### src/rtl/commonlib_stream_demux_pkg.sv
// Shared definitions for the stream demultiplexer.
//   calc_sw()    : select width for an N-lane demux, max(1, ceil(log2(N)))
//   DROP_W       : width of the saturating dropped-beat counter
//   slot_state_e : occupancy of the single-beat holding register
package commonlib_stream_demux_pkg;

  localparam int DROP_W = 8;

  typedef enum logic {
    ST_EMPTY = 1'b0,
    ST_FULL  = 1'b1
  } slot_state_e;

  function automatic int calc_sw(input int n);
    return (n <= 2) ? 1 : $clog2(n);
  endfunction

endpackage

### src/rtl/commonlib_stream_demux_slot.sv
// Single-beat holding register for the stream demux.
// Ports:
//   CLK, ASYNCRESET     : clock, asynchronous active-high reset
//   in_data/in_sel      : incoming beat payload and destination lane
//   in_valid/in_ready   : input handshake; in_ready depends only on state
//                         and out_ready, never on the input side
//   out_ready[N]        : per-lane ready; only the held lane's bit matters
//   full                : a beat is held
//   held_data/held_sel  : the held beat
//   in_drop             : pulse when an out-of-range beat is accepted
module commonlib_stream_demux_slot
  import commonlib_stream_demux_pkg::*;
#(
  parameter int N     = 3,
  parameter int WIDTH = 8,
  parameter int SW    = calc_sw(N)
) (
  input  logic             CLK,
  input  logic             ASYNCRESET,
  input  logic [WIDTH-1:0] in_data,
  input  logic [SW-1:0]    in_sel,
  input  logic             in_valid,
  output logic             in_ready,
  input  logic [N-1:0]     out_ready,
  output logic             full,
  output logic [WIDTH-1:0] held_data,
  output logic [SW-1:0]    held_sel,
  output logic             in_drop
);

  localparam logic [SW:0] N_EXT = (SW + 1)'(N);

  slot_state_e      state_q, state_d;
  logic [WIDTH-1:0] data_q, data_d;
  logic [SW-1:0]    sel_q, sel_d;

  logic lane_rdy;
  logic in_xfer;
  logic in_ok;
  logic lane_xfer;

  // Ready of the currently held lane; a loop avoids indexing past N when
  // SW can encode more lanes than exist.
  always_comb begin
    lane_rdy = 1'b0;
    for (int k = 0; k < N; k++) begin
      if (sel_q == SW'(k)) lane_rdy = out_ready[k];
    end
  end

  assign in_ready  = (state_q == ST_EMPTY) || lane_rdy;
  assign in_xfer   = in_valid && in_ready;
  assign in_ok     = ({1'b0, in_sel} < N_EXT);
  assign lane_xfer = (state_q == ST_FULL) && lane_rdy;
  assign in_drop   = in_xfer && !in_ok;

  // A new in-range beat always wins: when FULL it can only be accepted
  // alongside a drain, so it replaces the old beat with no bubble.
  // Otherwise a drain empties the slot, including the case where the
  // accepted beat was out of range and discarded.
  always_comb begin
    state_d = state_q;
    data_d  = data_q;
    sel_d   = sel_q;
    if (in_xfer && in_ok) begin
      state_d = ST_FULL;
      data_d  = in_data;
      sel_d   = in_sel;
    end else if (lane_xfer) begin
      state_d = ST_EMPTY;
    end
  end

  always_ff @(posedge CLK or posedge ASYNCRESET) begin
    if (ASYNCRESET) begin
      state_q <= ST_EMPTY;
      data_q  <= '0;
      sel_q   <= '0;
    end else begin
      state_q <= state_d;
      data_q  <= data_d;
      sel_q   <= sel_d;
    end
  end

  assign full      = (state_q == ST_FULL);
  assign held_data = data_q;
  assign held_sel  = sel_q;

endmodule

### src/rtl/commonlib_stream_demux.sv
// One-to-N stream demultiplexer with a single-beat holding register.
// A beat accepted on the input appears on lane in_sel the next cycle.
// Beats with in_sel >= N are accepted, discarded and counted.
// Ports:
//   CLK, ASYNCRESET      : clock, asynchronous active-high reset
//   in_data/in_sel       : input beat and destination lane index
//   in_valid/in_ready    : input handshake
//   out_data[N*WIDTH]    : lane k at [k*WIDTH +: WIDTH]; all lanes carry
//                          the held payload
//   out_valid/out_ready  : per-lane handshake
//   drop_count           : saturating count of out-of-range beats
module commonlib_stream_demux
  import commonlib_stream_demux_pkg::*;
#(
  parameter int N     = 3,
  parameter int WIDTH = 8,
  localparam int SW   = calc_sw(N)
) (
  input  logic               CLK,
  input  logic               ASYNCRESET,
  input  logic [WIDTH-1:0]   in_data,
  input  logic [SW-1:0]      in_sel,
  input  logic               in_valid,
  output logic               in_ready,
  output logic [N*WIDTH-1:0] out_data,
  output logic [N-1:0]       out_valid,
  input  logic [N-1:0]       out_ready,
  output logic [DROP_W-1:0]  drop_count
);

  function automatic logic [DROP_W-1:0] sat_inc(input logic [DROP_W-1:0] v);
    return (&v) ? v : v + 1'b1;
  endfunction

  logic             full;
  logic [WIDTH-1:0] held_data;
  logic [SW-1:0]    held_sel;
  logic             in_drop;

  logic [DROP_W-1:0] drop_q, drop_d;

  commonlib_stream_demux_slot #(
    .N     (N),
    .WIDTH (WIDTH),
    .SW    (SW)
  ) u_slot (
    .CLK        (CLK),
    .ASYNCRESET (ASYNCRESET),
    .in_data    (in_data),
    .in_sel     (in_sel),
    .in_valid   (in_valid),
    .in_ready   (in_ready),
    .out_ready  (out_ready),
    .full       (full),
    .held_data  (held_data),
    .held_sel   (held_sel),
    .in_drop    (in_drop)
  );

  // Lane decode: one-hot valid on the held lane only.
  always_comb begin
    out_valid = '0;
    for (int k = 0; k < N; k++) begin
      out_valid[k] = full && (held_sel == SW'(k));
    end
  end

  assign out_data = {N{held_data}};

  always_comb begin
    drop_d = drop_q;
    if (in_drop) drop_d = sat_inc(drop_q);
  end

  always_ff @(posedge CLK or posedge ASYNCRESET) begin
    if (ASYNCRESET) drop_q <= '0;
    else            drop_q <= drop_d;
  end

  assign drop_count = drop_q;

endmodule

### config.mk
export PLATFORM = asap7
export DESIGN_NAME = commonlib_stream_demux
export DESIGN_NICKNAME = d
export VERILOG_FILES = /design/src/rtl/commonlib_stream_demux_pkg.sv /design/src/rtl/commonlib_stream_demux_slot.sv /design/src/rtl/commonlib_stream_demux.sv
export SDC_FILE = /design/constraint.sdc
export NUM_CORES = 1
export LEC_CHECK = 0
export ABC_AREA = 0
export BUFFER_PORTS_ARGS = -buffer_cell BUFx2_ASAP7_75t_R
export CAP_MARGIN = 20
export CORE_UTILIZATION = 35
export CORNER = BC
export CTS_BUF_LIST = BUFx8_ASAP7_75t_R
export CTS_CLUSTER_DIAMETER = 10
export DETAILED_ROUTE_END_ITERATION = 7
export HOLD_SLACK_MARGIN = 5.0
export MAX_ROUTING_LAYER = M5
export PLACE_DENSITY_LB_ADDON = 0.3
export SLEW_MARGIN = 20
export SYNTH_ARGS = -nofsm -noshare
export SYNTH_HDL_FRONTEND = slang
export SYNTH_SLANG_ARGS = --single-unit
### constraint.sdc
# times in ps, capacitances in fF
create_clock -name CLK -period 262 [get_ports CLK]
set_clock_uncertainty 5 [all_clocks]
set_input_delay 13.1 -clock CLK [delete_from_list [all_inputs] [get_ports CLK]]
set_output_delay 13.1 -clock CLK [all_outputs]
set_load 1 [all_outputs]
==> flow_metrics.py, run 1 <==
metrics = {
    "clock_tree": {
        "insertion_delay_ps": 33,
        "cts_root_buf": "BUFx8",
        "ctsResizeCount": 0,
        "max-clock-path-buffers": 2,
        "cts_buffers": 3,
        "cts_sinks": 19,
        "htreeDepth": 1,
        "clkTransAtPathRegs_ps": 11,
        "cts_tree": "done",
    },
    "finish": {
        "multi_input_area_sq_um": 6.09,
        "synthToLayoutAreaGrowth_pct": 38.8,
        "ff_latch_area_sq_um": 7.20,
        "nNetsFinal": 206,
        "antenna_cells": 0,
        "fill_cells": 225,
        "drive_gt1_share_pct": 50.3,
    },
    "worst_setup_path": {
        "worstSetupStartpointType": "register",
        "cp_data_required_time_ps": 278,
        "critPathMaxFanout": 12,
        "crit_type": "register to register",
        "rr_worst_depth": 5,
        "arrival_ps": 217,
        "endpoint_kind": "register",
    },
    "run_status": {
        "status": "completed",
    },
    "floorplan": {
        "die_w_um": 8.74,
        "die_h_um": 8.74,
        "start_util_pct": 36.7,
        "num_io_pins": 52,
        "coreArea_sq_um": 43.4,
        "num_rows": 24,
        "dieArea_sq_um": 76.5,
    },
    "timing": {
        "post-route-period-util_pct": 76.9,
        "tns_ps": 0,
        "tightestPinTransition_ps": 113,
        "setup_violations": 0,
        "timing.final.ws_setup_ps": 60.6,
        "rsz0062_at_grt": "false",
        "max_slew_margin_pct": 64.7,
        "hold_viol_final": 0,
        "finalCriticalPeriod_ps": 201,
        "fmaxAchievable_mhz": 4960,
        "slew_violations": 0,
    },
    "place": {
        "dp_hpwl_um": 238,
        "gp_congestion": 0.514,
        "io_buffers": 51,
        "pre_cts_ws_ps": 63.1,
    },
    "synth": {
        "synth_top_cell_by_area": "DFFASRHQNx1",
        "yosysWarningCount": 1,
        "dominantRegCellSynth": "DFFASRHQNx1",
        "syn-cell-area_sq_um": 15.9,
        "synth_async_sr_flop_share_pct": 100,
        "ys_ff_latch": 19,
        "synth_top_area_share_pct": 45.2,
        "synthCells": 116,
        "yosys-top-cells-area": "DFFASRHQNx1 (45%), BUFx2 (7.3%), OA21x2 (7.1%)",
        "avgSynthCellArea_sq_um": 0.137,
        "synth.distinct_cells": 22,
        "ys_seq_area_share_pct": 45.2,
    },
    "routing": {
        "drt_iter0_drc": 16,
        "drc": 0,
        "wl_per_cell_um": 1.30,
        "wl_um": 309,
        "dr.pass1.iters": 2,
        "antenna_left": 0,
        "vias_per_cell": 4.97,
        "num_vias": 1179,
    },
    "power": {
        "p_per_area_nw_per_um2": 8310,
        "p_leak_uw": 0.0137,
        "max-vdd-ir-drop_v": 0.00331,
    },
    "global_route": {
        "gr-usage-all-layers_pct": 6.82,
        "grt_max_degree": 20,
        "overflow": 0,
        "grt_pass1_vias": 1219,
        "grt_pass1_wl_um": 526,
    },
    "min_path": {
        "min_path_cells": 4,
        "hold_path_class": "primary input to register",
    },
    "flow_run": {
        "maxCapViolCount": 0,
    },
}
==> registers in the layout (all words and copies together), names as in the netlist <==
name	count
u_slot.full	1
drop_count	8
u_slot.held_data	8
u_slot.held_sel	2
==> timing repair <==
action / 4_1_cts / 5_1_grt
setup endpoints to repair: 0 / 0
endpoints found under the hold margin: 29 / 0
hold buffers: 20 / 0
setup buffers: 0 / 0
==> synth_stat cells (4+ instances only) <==
cell	number
OR4x1	5
XNOR2x1	4
INVx1	19
BUFx6f	4
NAND2x1	11
OA21x2	11
BUFx2	16
DFFASRHQNx1	19
==> cell type report <==
| cell class | instances | area share (%) |
|---|---|---|
| tie | 19 | 3.76 |
| timing repair buffer | 71 | 23.4 |
| inverter | 19 | 3.76 |
| sequential | 19 | 32.6 |
| clock buffer | 3 | 2.37 |
| multi-input combinational | 57 | 27.6 |
| tap | 48 | 6.33 |
| clock inverter | 1 | 0.198 |
==> critical path: stages (launching register included) <==
cell and delay [ps]:
DFFASRHQNx1 55, INVx1 22, AOI21x1 16, AO21x2 33, OR5x1 35, XNOR2x2 21
==> layout by cell type, fill, tap and decap left out <==
cell type / synthesis / layout
BUFx2: 16 / 71
AO21x2: 1 / 1
OR2x6: 1 / 1
OA21x2: 11 / 11
XNOR2x1: 4 / 4
AND2x2: 3 / 3
OR4x2: 2 / 2
AO221x2: 1 / 1
AOI21x1: 1 / 1
OR5x1: 1 / 1
DFFASRHQNx1: 19 / 19
OAI21x1: 3 / 3
BUFx8: 0 / 3
OR4x1: 5 / 5
XNOR2x2: 2 / 2
AND3x1: 2 / 2
TIEHIx1: 1 / 19
AO21x1: 3 / 3
NOR2x1: 3 / 3
INVx1: 19 / 20
NAND2x1: 11 / 11
OR3x1: 3 / 3
==> path summary, 6_finish.rpt <==
path | startpoint | endpoint | slack (ps)
hold reg to reg | drop_count[3] | drop_count[3] | 43
min in group asynchronous | ASYNCRESET | drop_count[1] | 14
setup reg to reg | u_slot.held_sel[1] | drop_count[5] | 61
hold / removal | out_ready[1] | u_slot.full | 5
max in group asynchronous | ASYNCRESET | drop_count[2] | 222
setup / recovery | u_slot.held_sel[1] | drop_count[5] | 61
==> metrics by stage <==
stage	area, sq um	utilization [%]	instances	power (uW)	hold slack (ps)
final	22.1	50.9	237	184	5.29
after global routing	22.1	50.9	237	189	7.14
after CTS	22.1	50.9	237	185	5.58
after detailed placement	20.1	46.3	213	92.6	24.8
after global placement	20.1	46.3	213	92.5	24.7
after floorplan	16.7	-	134	86.1	13.0
==> cells by family after synthesis <==
group | synth area share (%)
DFF | 45.2
xor gates and xnor gates | 6.41
AOI/OAI and AO/OA | 13.3
buffers and inverters | 16.2
other | 0.275
and+or+nand+nor | 18.6
==> power breakdown <==
group	switching, uW	internal [uW]
registers	0	79.1
clock network	33.8	52.8
logic	9.14	8.87
==> routing by layer <==
metal / routed length (um) / part of all wire [%] / track usage (%) / vias up
M1: - / - / - / 470
M2: 122 / 39 / 11.7 / 610
M3: 138 / 45 / 9.91 / 78
M4: 29 / 9.4 / 1.61 / 21
M5: 18 / 5.8 / 2.41 / 0
M6: 0 / 0 / - / 0
M7: 0 / 0 / - / -
No activity file was read; power rests on OpenSTA's default activity.
==> run 2, diff against run 1 <==
--- a/config.mk
+++ b/config.mk
@@ -5,7 +5,7 @@
 export SDC_FILE = /design/constraint.sdc
 export NUM_CORES = 1
 export LEC_CHECK = 0
-export ABC_AREA = 0
+export ABC_AREA = 1
 export BUFFER_PORTS_ARGS = -buffer_cell BUFx2_ASAP7_75t_R
 export CAP_MARGIN = 20
 export CORE_UTILIZATION = 35
==> constraint.sdc (replaced) <==
# times in ps, capacitances in fF
create_clock -name CLK -period 190 [get_ports CLK]
set_clock_uncertainty 5 [all_clocks]
set_input_delay 9.5 -clock CLK [delete_from_list [all_inputs] [get_ports CLK]]
set_output_delay 9.5 -clock CLK [all_outputs]
set_load 1 [all_outputs]
==> run 2 against run 1 <==
Via count up 15%. Sequential share of layout area down 5.0 points. Fmax grew 7.3%. Cell area grew 18%. Worst hold slack improved by 2.2 ps.
==> flow_metrics.py, run 2 <==
metrics = {
    "run_status": {
        "status": "completed",
    },
    "min_path": {
        "hold_path_class": "primary input to register",
    },
    "floorplan": {
        "start_util_pct": 36.4,
        "die_w_um": 9.24,
        "dieArea_sq_um": 85.5,
        "num_rows": 26,
        "num_io_pins": 52,
        "coreArea_sq_um": 50.4,
        "die_h_um": 9.24,
    },
    "clock_tree": {
        "cts_sinks": 19,
        "insertion_delay_ps": 34,
        "clkTransAtPathRegs_ps": 11,
        "cts_root_buf": "BUFx8",
        "max-clock-path-buffers": 2,
        "cts_buffers": 3,
        "htreeDepth": 1,
        "cts_tree": "done",
    },
    "timing": {
        "post-route-period-util_pct": 98.8,
        "hold_viol_final": 0,
        "finalCriticalPeriod_ps": 188,
        "timing.final.ws_setup_ps": 2.33,
        "tns_ps": 0,
        "fmaxAchievable_mhz": 5330,
        "tightestPinTransition_ps": 121,
        "max_slew_margin_pct": 62.2,
        "setup_violations": 0,
        "slew_violations": 0,
        "fin_hold_ws_ps": 7.49,
        "rsz0062_at_grt": "true",
    },
    "place": {
        "dp_hpwl_um": 276,
        "pre_cts_ws_ps": 3.13,
        "io_buffers": 51,
        "gp_congestion": 0.533,
    },
    "synth": {
        "ys_ff_latch": 19,
        "yosys-top-cells-area": "DFFASRHQNx1 (39%), OAI21x1 (10%), NAND2x1 (10%)",
        "yosysWarningCount": 1,
        "synth_common_cells": "INVx1 (23), NAND2x1 (21), DFFASRHQNx1 (19), BUFx2 (16), OAI21x1 (16)",
        "synth_top_cell_by_area": "DFFASRHQNx1",
        "ys_seq_area_share_pct": 39.2,
        "synth_async_sr_flop_share_pct": 100,
        "synth_top_area_share_pct": 39.2,
        "synth.distinct_cells": 25,
        "synthCells": 136,
        "yosysMostFrequentCell": "INVx1",
        "dominantRegCellSynth": "DFFASRHQNx1",
        "syn-cell-area_sq_um": 18.4,
        "avgSynthCellArea_sq_um": 0.135,
    },
    "worst_setup_path": {
        "endpoint_kind": "register",
        "crit_chain": "INVx2, NAND3x1, NAND2x1, OAI21x1, NOR2x1, NAND3x1, NAND2x1",
        "critPathMaxFanout": 6,
        "cp_data_required_time_ps": 205,
        "arrival_ps": 203,
        "crit_path_top_delay_cell": "DFFASRHQNx1",
        "crit_type": "register to register",
        "critPathMaxStageDelay_ps": 58,
        "cpLargestDelayFamily": "simple AND/OR/NAND/NOR gates",
        "critPathBufInv": 1,
        "worstSetupStartpointType": "register",
    },
    "flow_run": {
        "maxCapViolCount": 0,
    },
    "power": {
        "p_sw_uw": 348,
        "intPower_uw": 540,
        "combPwrFrac_pct": 55.9,
        "pwr-share-seq_pct": 30.2,
        "max-vdd-ir-drop_v": 0.00480,
        "p_leak_uw": 0.0130,
        "switching_share_pct": 39.2,
        "clkPwrFrac_pct": 13.9,
        "p_per_area_nw_per_um2": 34000,
    },
    "global_route": {
        "grt_max_degree": 20,
        "gr-usage-all-layers_pct": 6.95,
        "grt_pass1_vias": 1384,
        "overflow": 0,
        "grt_pass1_wl_um": 603,
    },
    "finish": {
        "layout_common_cells": "BUFx2 (74), INVx1 (24), DFFASRHQNx1 (19), TIEHIx1 (19), NAND2x1 (17)",
        "synthToLayoutAreaGrowth_pct": 42.0,
        "fill_cells": 258,
        "drive_gt1_share_pct": 48.4,
        "final_common_cell": "BUFx2",
        "antenna_cells": 0,
        "nNetsFinal": 238,
        "finish.utilization_pct": 51.7,
    },
    "routing": {
        "num_vias": 1352,
        "antenna_left": 0,
        "wl_per_cell_um": 1.28,
        "dr.pass1.iters": 2,
        "vias_per_cell": 4.95,
        "drc": 0,
        "drt_iter0_drc": 36,
        "wl_um": 350,
    },
}
## run 2: changes by cell type in the layout (fill, tap and decap cells not counted), moves of 5 or more
cell,delta
OAI21x1,+13
OR4x1,-5
NAND3x1,+8
XOR2x2,+7
NAND2x2,+5
OA21x2,-10
NAND2x1,+6
## run 2: final cells by class
type / count / area [sq um] / share of cell area [%]
Multi-Input combinational cell: 71 / 8.51 / 32.6
Sequential cell: 19 / 7.20 / 27.6
Timing Repair Buffer: 81 / 6.18 / 23.7
Tap cell: 52 / 1.52 / 5.81
Inverter: 27 / 1.27 / 4.86
Tie cell: 19 / 0.831 / 3.19
Clock buffer: 3 / 0.525 / 2.01
Clock inverter: 1 / 0.0437 / 0.168
## run 2: cells by family (layout without fill, tap and decap cells)
logic type	after synthesis	count (layout)	share of synthesized area (%)
XOR/XNOR	7	7	6.11
other	1	19	0.238
AND/OR/NAND/NOR	43	43	25.8
buffers and inverters	45	112	15.5
AO/OA/AOI/OAI	21	21	13.2
flip-flops	19	19	39.2
## run 2: layer usage
metal	vias to the layer above	wire (um)	track usage (%)
M1	545	-	-
M2	715	147	12.3
M3	67	159	10.0
M4	25	19	1.32
M5	0	24	2.61
M6	0	0	-
M7	-	0	-
## run 2: tightest hold or removal path, cell delays in order
cell     delay (ps)
BUFx2            10
BUFx2            12
BUFx2            12
NAND2x1           8
OAI21x1           5
## run 2: worst paths after layout
| path | startpoint | end | slack [ps] | cells after the start |
|---|---|---|---|---|
| max | u_slot.held_sel[1] | drop_count[4] | 2 | 7 |
| min reg2reg | u_slot.held_data[5] | u_slot.held_data[5] | 33 | 1 |
| min | in_data[4] | u_slot.held_data[4] | 7 | 5 |
| max in group asynchronous | ASYNCRESET | u_slot.held_data[4] | 150 | 3 |
| min in group asynchronous | ASYNCRESET | u_slot.held_data[6] | 11 | 3 |
| max reg2reg | u_slot.held_sel[1] | drop_count[4] | 2 | 7 |
## run 2: stage by stage
step	std cells	total power (uW)	cell area, sq um
floorplan	154	626	19.2
global placement	245	739	23.5
detailed placement	245	741	23.5
CTS	272	883	25.8
global route	273	926	26.1
finish	273	887	26.1
## run 2: power groups by stage
stage | Clock (uW) | Sequential [uW] | Combinational, uW
floorplan | 0 | 267 | 360
global placement | 0 | 271 | 468
detailed placement | 0 | 271 | 470
CTS | 126 | 268 | 489
global route | 131 | 272 | 523
finish | 124 | 268 | 496
## run 2: what timing repair did
item                                   4_1_cts  5_1_grt
setup endpoints to repair                    0       14
resized for setup                            0        4
hold buffers                                23        0
endpoints found under the hold margin       29        0
setup buffers                                0        1
==> run 3, diff against run 2 <==
--- a/config.mk
+++ b/config.mk
@@ -19,4 +19,7 @@
 export SLEW_MARGIN = 20
 export SYNTH_ARGS = -nofsm -noshare
 export SYNTH_HDL_FRONTEND = slang
+export SYNTH_HIERARCHICAL = 1
+export SYNTH_MINIMUM_KEEP_SIZE = 0
 export SYNTH_SLANG_ARGS = --single-unit
+export TNS_END_PERCENT = 1
==> run 3 against run 2 <==
Critical path depth up 2. Cell count is 10% higher. Global-route usage rose by 0.62 points. Synthesized cell count rose by 14%. Highest routed layer unchanged. Worst hold slack got worse by 1.2 ps.
==> flow_metrics.py, run 3 <==
metrics = {
    "global_route": {
        "grt_pass1_vias": 1599,
        "overflow": 0,
        "grt_pass1_wl_um": 680,
        "gr-usage-all-layers_pct": 7.57,
        "grt_max_degree": 12,
    },
    "worst_setup_path": {
        "crit_type": "register to register",
        "rr_worst_depth": 9,
        "worstSetupStartpointType": "register",
        "endpoint_kind": "register",
        "cp_data_required_time_ps": 205,
        "critPathMaxFanout": 5,
        "arrival_ps": 205,
    },
    "power": {
        "p_leak_uw": 0.0149,
        "p_per_area_nw_per_um2": 39400,
        "finalPower_uw": 1130,
        "max-vdd-ir-drop_v": 0.00725,
    },
    "synth": {
        "synthCells": 155,
        "yosysMostFrequentCell": "INVx1",
        "yosysWarningCount": 33,
        "avgSynthCellArea_sq_um": 0.132,
        "synth_common_cells": "INVx1 (27), DFFASRHQNx1 (19), BUFx2 (16), OAI21x1 (15), NOR2x1 (12)",
        "dominantRegCellSynth": "DFFASRHQNx1",
        "ys_ff_latch": 19,
        "synth_top_cell_by_area": "DFFASRHQNx1",
        "synth_async_sr_flop_share_pct": 100,
        "synth_top_area_share_pct": 35.2,
        "yosys-top-cells-area": "DFFASRHQNx1 (35%), NAND3x1 (8.6%), OAI21x1 (8.5%)",
        "synth.distinct_cells": 23,
        "ys_seq_area_share_pct": 35.2,
        "syn-cell-area_sq_um": 20.5,
    },
    "run_status": {
        "status": "completed",
    },
    "timing": {
        "slew_violations": 0,
        "finalCriticalPeriod_ps": 190,
        "rsz0062_at_grt": "true",
        "setup_violations": 0,
        "hold_viol_final": 0,
        "tightestPinTransition_ps": 73.7,
        "max_slew_margin_pct": 77.0,
        "fmaxAchievable_mhz": 5270,
        "fin_hold_ws_ps": 6.28,
        "post-route-period-util_pct": 99.8,
    },
    "finish": {
        "fill_cells": 336,
        "multi_input_area_sq_um": 9.84,
        "ff_latch_area_sq_um": 7.20,
        "drive_gt1_share_pct": 49.4,
        "final_common_cell": "BUFx2",
        "antenna_cells": 0,
        "synthToLayoutAreaGrowth_pct": 39.6,
        "layout_common_cells": "BUFx2 (74), INVx1 (27), DFFASRHQNx1 (19), TIEHIx1 (19), OAI21x1 (15)",
        "finish.utilization_pct": 49.7,
        "nNetsFinal": 262,
    },
    "clock_tree": {
        "cts_tree": "done",
        "htreeDepth": 1,
        "cts_buffers": 3,
        "cts_root_buf": "BUFx8",
        "max-clock-path-buffers": 2,
        "cts_sinks": 19,
        "clkTransAtPathRegs_ps": 12,
        "insertion_delay_ps": 34,
    },
    "place": {
        "dp_hpwl_um": 307,
        "io_buffers": 51,
        "gp_congestion": 0.575,
    },
    "floorplan": {
        "num_rows": 28,
        "dieArea_sq_um": 93.1,
        "coreArea_sq_um": 57.6,
        "die_w_um": 9.65,
        "num_io_pins": 52,
        "die_h_um": 9.65,
        "start_util_pct": 35.6,
    },
    "routing": {
        "antenna_left": 0,
        "dr.pass1.iters": 2,
        "drc": 0,
        "vias_per_cell": 4.96,
        "drt_iter0_drc": 15,
        "wl_um": 386,
        "wl_m2_um": 136,
        "num_vias": 1492,
        "wl_m3_um": 190,
        "wl_per_cell_um": 1.28,
        "wl_m4_um": 39,
    },
    "min_path": {
        "hold_path_class": "primary input to asynchronous set/reset pin",
    },
    "flow_run": {
        "maxCapViolCount": 0,
    },
}
==> run 3: report_power, final <==
part	internal [uW]	switching (uW)
logic	319	370
clock network	73.4	53.4
registers	250	61.5
total	642	484
==> run 3: cells by family (layout without fill, tap and decap cells) <==
kind of cell / Yosys count / count (layout) / synth area share [%]
buffers and inverters: 54 / 127 / 16.9
and+or+nand+nor: 52 / 52 / 30.9
DFF: 19 / 19 / 35.2
other: 2 / 19 / 0.427
AOI/OAI and AO/OA: 25 / 25 / 14.1
xor gates and xnor gates: 3 / 3 / 2.49
==> run 3: metal layers <==
metal | vias up | track usage, % | share of wire, %
M6 | 0 | - | 0
M1 | 608 | - | -
M4 | 27 | 3.27 | 10
M2 | 789 | 11.0 | 35
M3 | 68 | 12.2 | 49
M7 | - | - | 0
M5 | 0 | 1.84 | 5.4
==> run 3: timing repair <==
| item | 4_1_cts | 5_1_grt |
|---|---|---|
| pin swaps | 3 | 1 |
| gates resized for setup | 1 | 1 |
| endpoints found under the setup margin | 6 | 5 |
| endpoints found under the hold margin | 30 | 0 |
| hold buffers | 23 | 0 |
| setup buffers | 2 | 0 |
==> run 3: through the flow <==
| step | cells | setup WS [ps] | instance area [sq um] | setup TNS [ps] |
|---|---|---|---|---|
| after floorplan | 172 | -29.3 | 21.2 | -122 |
| after global placement | 272 | -3.34 | 26.1 | -5.13 |
| after detailed placement | 272 | -7.85 | 26.1 | -17.3 |
| after CTS | 301 | -0.107 | 28.5 | -0.107 |
| after global routing | 301 | -6.69 | 28.6 | -22.5 |
| final | 301 | 0.377 | 28.6 | 0 |
==> run 3: path summary, 6_finish.rpt <==
check                                   start             endpoint  slack (ps)
max                        u_slot/held_sel[1]        drop_count[3]         0.4
min                                ASYNCRESET        drop_count[5]           6
max reg2reg                u_slot/held_sel[1]        drop_count[3]         0.4
min reg2reg                     drop_count[7]        drop_count[7]          40
max in group asynchronous          ASYNCRESET  u_slot/held_data[0]         156
min in group CLK                 out_ready[2]          u_slot/full           8
==> run 3: critical path, cell delays in order, from the launching register on <==
cell and delay [ps]:
DFFASRHQNx1 46, BUFx6f 20, NAND2x1 11, OAI21x1 9, OAI21x1 17, NOR2x2 16, NAND2x1 12, NOR2x1 10
OAI21x1 10, XOR2x1 18
==> run 3: layout make-up <==
type	instances	area share (%)
repair buffers	90	24.2
inverters	33	5.61
multi-input cells	80	34.4
well taps	56	5.71
flip-flops and latches	19	25.2
tie cells	19	2.91
clock buffers	3	1.83
clock inverters	1	0.204
